File: config.mk
export PLATFORM = ihp-sg13g2
export DESIGN_NAME = piso_framer
export DESIGN_NICKNAME = d
export VERILOG_FILES = /design/src/rtl/piso_framer.sv
export SDC_FILE = /design/constraint.sdc
export NUM_CORES = 1
export LEC_CHECK = 0
export BUFFER_PORTS_ARGS = -buffer_cell sg13g2_buf_4
export CAP_MARGIN = 20
export CORE_AREA = 24 24 87 90
export DETAILED_ROUTE_END_ITERATION = 8
export DIE_AREA = 0 0 111 114
export PLACE_DENSITY_LB_ADDON = 0.15
export SETUP_SLACK_MARGIN = 0.05
export SKIP_LAST_GASP = 1
export SLEW_MARGIN = 30
export SYNTH_ARGS = -nofsm -noshare
export SYNTH_HDL_FRONTEND = slang
export SYNTH_SLANG_ARGS = --single-unit
File: constraint.sdc
create_clock -name clk -period 1.35 [get_ports clk]
set_input_delay 0.0675 -clock clk [delete_from_list [all_inputs] [get_ports clk]]
set_output_delay 0.0675 -clock clk [all_outputs]
set_load 0.02 [all_outputs]
File: src/rtl/piso_framer.sv
// piso_framer -- parametrised parallel-to-serial framer.
//
// Captures a DATA_W-bit word through a ready/load handshake and sends it on
// one line as a frame: start bit (1), data bits (MSB or LSB first), optional
// even parity bit, stop bit (0). Each serial bit lasts BIT_DIV clocks.
// Back-to-back frames are supported: a load accepted in the last STOP cycle
// starts the next frame with no idle cycle in between.
//
// Optional feature macro: PISO_FRAMER_PARITY_EN (adds the PARITY state).
//
// Parameters:
//   DATA_W    data bits per frame (>= 1)
//   BIT_DIV   clocks per serial bit (>= 1)
//   MSB_FIRST 1: data_in[DATA_W-1] sent first, 0: data_in[0] sent first
//
// Ports:
//   clk       rising-edge clock
//   rst       asynchronous active-low reset
//   load      request to send data_in, accepted only while ready=1
//   data_in   word to send, sampled on the accepting edge only
//   data_out  serial line (idle 0, start 1, stop 0), registered
//   ready     block accepts a word this cycle (combinational from state)
//   busy      frame in progress, registered
//   done      one-cycle pulse when a stop bit completes, registered
//
// States:
//   state  | meaning
//   IDLE   | line idle at 0, waiting for load
//   START  | start bit (1) on the line
//   DATA   | data bits, bit_cnt counts 0..DATA_W-1
//   PARITY | even parity of the captured word (PISO_FRAMER_PARITY_EN only)
//   STOP   | stop bit (0); last cycle may accept the next word

module piso_framer #(
    parameter int DATA_W    = 8,
    parameter int BIT_DIV   = 1,
    parameter int MSB_FIRST = 1
) (
    input  logic              clk,
    input  logic              rst,
    input  logic              load,
    input  logic [DATA_W-1:0] data_in,
    output logic              data_out,
    output logic              ready,
    output logic              busy,
    output logic              done
);

    localparam int DIV_W = (BIT_DIV > 1) ? $clog2(BIT_DIV) : 1;
    localparam int CNT_W = (DATA_W > 1) ? $clog2(DATA_W) : 1;
    localparam logic [DIV_W-1:0] DIV_LAST = DIV_W'(BIT_DIV - 1);
    localparam logic [CNT_W-1:0] CNT_LAST = CNT_W'(DATA_W - 1);

`ifdef PISO_FRAMER_PARITY_EN
    typedef enum logic [2:0] {
        IDLE   = 3'd0,
        START  = 3'd1,
        DATA   = 3'd2,
        STOP   = 3'd3,
        PARITY = 3'd4
    } state_t;
`else
    typedef enum logic [2:0] {
        IDLE   = 3'd0,
        START  = 3'd1,
        DATA   = 3'd2,
        STOP   = 3'd3
    } state_t;
`endif

    state_t              state;
    logic [DATA_W-1:0]   shreg;
    logic [CNT_W-1:0]    bit_cnt;
    logic [DIV_W-1:0]    div_cnt;
    logic                bit_end;
    logic                first_bit;
    logic [DATA_W-1:0]   shreg_next;

`ifdef PISO_FRAMER_PARITY_EN
    // Parity is latched at capture so later changes on data_in cannot leak in.
    logic                parity_bit;
`endif

    assign bit_end = (div_cnt == DIV_LAST);

    // The next bit to transmit always sits at the "front" of the shift
    // register; after it is sent the register moves one place toward it.
    assign first_bit  = (MSB_FIRST != 0) ? shreg[DATA_W-1] : shreg[0];
    assign shreg_next = (MSB_FIRST != 0) ? (shreg << 1) : (shreg >> 1);

    always_comb begin
        ready = (state == IDLE) || ((state == STOP) && bit_end);
    end

    always_ff @(posedge clk or negedge rst) begin
        if (!rst) begin
            state      <= IDLE;
            shreg      <= '0;
            bit_cnt    <= '0;
            div_cnt    <= '0;
            data_out   <= 1'b0;
            busy       <= 1'b0;
            done       <= 1'b0;
`ifdef PISO_FRAMER_PARITY_EN
            parity_bit <= 1'b0;
`endif
        end else begin
            done <= 1'b0;

            if (state != IDLE) begin
                div_cnt <= bit_end ? '0 : div_cnt + 1'b1;
            end

            case (state)
                IDLE: begin
                    if (load) begin
                        state      <= START;
                        shreg      <= data_in;
                        data_out   <= 1'b1;
                        busy       <= 1'b1;
                        div_cnt    <= '0;
`ifdef PISO_FRAMER_PARITY_EN
                        parity_bit <= ^data_in;
`endif
                    end
                end

                START: begin
                    if (bit_end) begin
                        state    <= DATA;
                        data_out <= first_bit;
                        shreg    <= shreg_next;
                        bit_cnt  <= '0;
                    end
                end

                DATA: begin
                    if (bit_end) begin
                        if (bit_cnt == CNT_LAST) begin
`ifdef PISO_FRAMER_PARITY_EN
                            state    <= PARITY;
                            data_out <= parity_bit;
`else
                            state    <= STOP;
                            data_out <= 1'b0;
`endif
                        end else begin
                            bit_cnt  <= bit_cnt + 1'b1;
                            data_out <= first_bit;
                            shreg    <= shreg_next;
                        end
                    end
                end

`ifdef PISO_FRAMER_PARITY_EN
                PARITY: begin
                    if (bit_end) begin
                        state    <= STOP;
                        data_out <= 1'b0;
                    end
                end
`endif

                STOP: begin
                    if (bit_end) begin
                        done <= 1'b1;
                        // ready is high here, so a load chains straight into
                        // the next start bit without an idle cycle.
                        if (load) begin
                            state      <= START;
                            shreg      <= data_in;
                            data_out   <= 1'b1;
`ifdef PISO_FRAMER_PARITY_EN
                            parity_bit <= ^data_in;
`endif
                        end else begin
                            state    <= IDLE;
                            busy     <= 1'b0;
                            data_out <= 1'b0;
                        end
                    end
                end

                default: begin
                    state    <= IDLE;
                    busy     <= 1'b0;
                    data_out <= 1'b0;
                end
            endcase
        end
    end

endmodule

Word-level counts from Yosys, hierarchy flattened
Index checks and enable logic that the tools add are counted.

Input port bits: 11. Output and inout bits: 4. Flip-flop bits (word level): 18.

Bitwise logic cells: 2. Reductions and logical operators: 12. Muxes and demuxes: 33. Equal/unequal tests: 11. Add/subtract/negate cells: 2.

Operators with widths (count): $mux W8 (5); $pmux W8 S4 (1); $mux W3 (8); $mux W1 (15); $ne A2 B2 Y1 const B (7); $pmux W3 S4 (1); $reduce_and A4 Y1 (3); $reduce_and A5 Y1 (2); $eq A3 B2 Y1 const B (2); $pmux W3 S2 (1); $pmux W1 S4 (1); $reduce_bool A4 Y1 (1); $add A3 B1 Y3 const B (1); $eq A3 B1 Y1 const B (1); $eq A3 B3 Y1 const B (1); $logic_not A3 Y1 (1); $pmux W1 S3 (1); $reduce_bool A3 Y1 (1); $not A1 Y1 (2); $reduce_bool A2 Y1 (1); $reduce_or A2 Y1 (1); $add A1 B1 Y1 const B (1); $logic_and A1 B1 Y1 (1); $logic_or A1 B1 Y1 (1).

Depth between registers and ports, before layout
Word-level depth: 5. Gate-level depth with buffers: 6. Depth with buffers taken out: 4.

Least setup slack after synthesis
No wires, ideal clock.

Path type: register to register. Start: reg state[1]. End: reg shreg[7]. Data arrival time: 0.919 ns. Buffers on the path: 1. Stages on the path, launching flop included: 5. Setup slack: 0.309 ns. Period minus slack after synthesis: 1.041 ns. Required time: 1.228 ns. Cells stage by stage: dfrbpq_1 -> buf_16 -> xor2_1 -> mux2_1 -> mux2_1.

Cells in the longest elaborated chain, start to end: 3.

Ends and longest elaborated chain: start: declaration (line 71) `state_t state;`; start signal: assignment (line 97) `state <= IDLE;`; start signal: assignment (line 117) `state <= START;`; start signal: assignment (line 130) `state <= DATA;`; $eq A3 B2 Y1 (tied with other cells) (line 114) `case (state)`; $ne A2 B2 Y1 (no line) or $reduce_bool A4 Y1 (tied branches); $reduce_and A5 Y1 (no line); end signal: assignment (line 118) `shreg <= data_in;`; end signal: assignment (line 132) `shreg <= shreg_next;`; end signal: assignment (line 150) `shreg <= shreg_next;`; end: declaration (line 72) `logic [DATA_W-1:0] shreg;`.

Several ways; a longest one is shown, not always the timed one. A chain may end at the register's enable or synchronous reset.

Worst setup path in the final report
Start: reg state[0]. End: reg shreg[5].

The elaborated chain is that of the path after synthesis.

==> flow_metrics.py <==
metrics = {
    "route": {
        "routed_wl_um": 2490,
        "final_routed_drc_violation_total": 0,
        "detailroute.via_count": 647,
        "drtIter0Drc": 12,
        "detail_route.wl_per_cell_um": 22.2,
        "drt_pre_antenna_iters": 4,
        "viasPerCell": 5.78,
        "detail-route-antenna-nets": 0,
    },
    "setup_path": {
        "timing.setup.critical_path_class": "reg2reg",
        "crit_chain": "xor2_1, buf_1, mux2_1, mux2_1",
        "endpoint_kind": "flip-flop",
        "arrival_ns": 1.12,
        "slowest_cp_cell": "sg13g2_dfrbpq_1",
        "cp.buffers_inverters": 1,
        "cp_max_fo": 8,
        "logic_depth_of_the_worst_setup_path_including_buffers": 4,
        "max_stage_delay_ns": 0.26,
        "worst_path_dominant_cell_family": "multiplexers",
        "crit_path_start_kind": "flip-flop",
        "crit_required_ns": 1.42,
        "reg2regPathDepth": 4,
        "path_common_cell": "sg13g2_mux2_1",
    },
    "worst_hold_path": {
        "timing.hold.worst.class": "in2reg",
        "hold_path_depth": 2,
    },
    "cells_and_area": {
        "final_core_utilization": 0.493,
        "nFillCells": 222,
        "final_net_count": 122,
        "syn_to_final_growth_pct": 14.5,
        "drive_above_1_share": 0.188,
        "num_antenna_cells": 0,
    },
    "power_and_ir_drop": {
        "power.switching_fraction": 0.267,
        "p_per_area_nw_per_um2": 1180,
        "power_mw": 2.21,
        "internal_power_mw": 1.62,
        "p_leak_nw": 130,
        "part_of_the_total_power_dissipated_in_the_clock_network": 0.089,
        "share_seq_of_total_power": 0.511,
        "worst_ir_drop_vdd_mv": 6.76,
        "p_comb_frac": 0.401,
        "power_switching_uw": 588,
    },
    "sta": {
        "timing.hold.ws_ns": 0.0349,
        "period_needed_ns": 1.05,
        "setup_ws_post_layout_ns": 0.300,
        "rsz0062_at_grt": "no",
        "slew_viol_final": 0,
        "skew_ns": 0.00942,
        "timing.fmax_mhz": 952,
        "finalHoldViolations": 0,
        "worst_slew_pin_slew_ns": 0.224,
        "min_period_over_period": 0.778,
        "final.setup.tns_ns": 0,
        "fanout_violations": 0,
        "setup_viol_count_final": 0,
        "timing.slew.headroom": 0.911,
    },
    "global_routing": {
        "globalRoute.totalOverflow": 0,
        "grt_antenna_before_repair": 0,
        "first_global_vias": 674,
        "groute.usage.overall": 0.0311,
        "grt_max_degree": 9,
        "first_pass_grt_wire_length_um": 4130,
    },
    "logic_synthesis": {
        "postSynthAreaPerCell_um2": 19.1,
        "synthesis.yosys.warnings": 1,
        "synth_sequential_area_ratio": 0.508,
        "post_synth_inst_count": 86,
        "synth_cell_type_count": 22,
        "synth_nets": 97,
        "seq_cells_post_synth": 17,
        "synth.cell_area_um2": 1640,
    },
    "floorplan": {
        "die-width_um": 111,
        "die-height_um": 114,
        "core_region_area_um2": 3800,
        "taps": 0,
        "top_level_ports": 15,
        "floorplan.rows": 16,
        "die_area_um2": 12700,
        "initial_utilization": 0.431,
    },
    "clocking": {
        "ctsResizeCount": 0,
        "cts_buffer_depth": 2,
        "cts_tree": "built",
        "cts_num_sinks": 17,
        "clock_latency_ns": 0.19,
        "postCtsSetupBuffers": 0,
        "clock_buffer_count_from_cts": 5,
        "cts_hold_repair.buffers": 0,
        "clock_tree.root_cell": "sg13g2_buf_2",
        "htree_levels": 2,
        "clkTransAtPathRegs_ns": 0.06,
    },
    "place": {
        "port-buffer-count": 14,
        "pre_cts_slack_ns": 0.309,
        "routabilityCongestion": 0.481,
        "detailedPlacementHpwl_um": 1960,
    },
    "status": {
        "run_status": "completed",
    },
    "flow_run": {
        "maxCapViolCount": 0,
    },
}
## final timing paths
check / to / start / slack (ns)
max in group asynchronous: done / rst / 0.98
worst min register to register: bit_cnt[1] / bit_cnt[1] / 0.31
worst min-delay path: div_cnt / load / 0.03
worst max-delay path: shreg[5] / state[0] / 0.30
min in group asynchronous: shreg[2] / rst / 0.07
worst max register to register: shreg[5] / state[0] / 0.30
## cell usage after synthesis
cell,instances,share of area
sg13g2_buf_8,1,0.014
sg13g2_or2_1,3,0.017
sg13g2_mux2_2,1,0.012
sg13g2_nor3_1,2,0.011
sg13g2_buf_1,1,0.0044
sg13g2_o21ai_1,6,0.033
sg13g2_nand3_1,2,0.011
sg13g2_a22oi_1,5,0.033
sg13g2_and2_1,1,0.0055
sg13g2_xnor2_1,1,0.0089
sg13g2_a21oi_1,5,0.028
sg13g2_inv_1,6,0.020
sg13g2_nor2_1,6,0.027
sg13g2_buf_2,2,0.011
sg13g2_mux2_1,15,0.17
sg13g2_nand2b_1,4,0.022
sg13g2_nor2b_1,2,0.011
sg13g2_nor4_1,1,0.0066
sg13g2_nand2_1,3,0.013
sg13g2_dfrbpq_1,17,0.51
sg13g2_xor2_1,1,0.0089
sg13g2_buf_16,1,0.028
## kinds of logic (layout without fill, tap and decap cells)
group           after synthesis  after routing  share of synthesized area
compound gates               16             16                     0.0940
xor+xnor                      2              2                     0.0177
buf+inv                      11             37                     0.0775
flops                        17             17                      0.508
mux                          16             16                      0.178
simple gates                 24             24                      0.124
## power by group through the flow
stage / clock network [mW] / logic [mW] / registers (mW)
after floorplan: 0 / 0.756 / 1.12
after global placement: 0 / 0.880 / 1.13
after detailed placement: 0 / 0.885 / 1.14
after CTS: 0.202 / 0.891 / 1.13
after global routing: 0.224 / 0.979 / 1.15
final: 0.195 / 0.883 / 1.13
## layout make-up
type	count	area, µm²	share of cell area
Multi-Input combinational cell	58	679	0.362
Inverter	6	32.7	0.0174
Clock buffer	5	45.4	0.0242
Clock inverter	3	16.3	0.00870
Sequential cell	17	833	0.444
Timing Repair Buffer	23	270	0.144
## flip-flops by register name (all words and copies together) (netlist names)
name	cells
bit_cnt	3
busy	1
data_out	1
div_cnt	1
done	1
shreg	8
state	2
## routing by layer
layer / vias up / wire length (µm) / global-route usage
Metal5: - / 0 / 0
Metal1: 358 / - / -
Metal2: 279 / 1260 / 0.0760
Metal4: 0 / 61 / 0
Metal3: 10 / 1170 / 0.0517
## per-stage QoR
stage,cells,instance area (µm²)
after floorplan,86,1640
after global placement,104,1810
after detailed placement,104,1810
after CTS,112,1880
after global routing,112,1880
final,112,1880
## cell usage in the layout (no fill, tap or decap), drive strengths merged
cell type / n
a21oi: 5
a22oi: 5
and2: 1
buf: 28
dfrbpq: 17
inv: 9
mux2: 16
nand2: 3
nand2b: 4
nand3: 2
nor2: 6
nor2b: 2
nor3: 2
nor4: 1
o21ai: 6
or2: 3
xnor2: 1
xor2: 1
No activity file was read; power rests on OpenSTA's default activity.
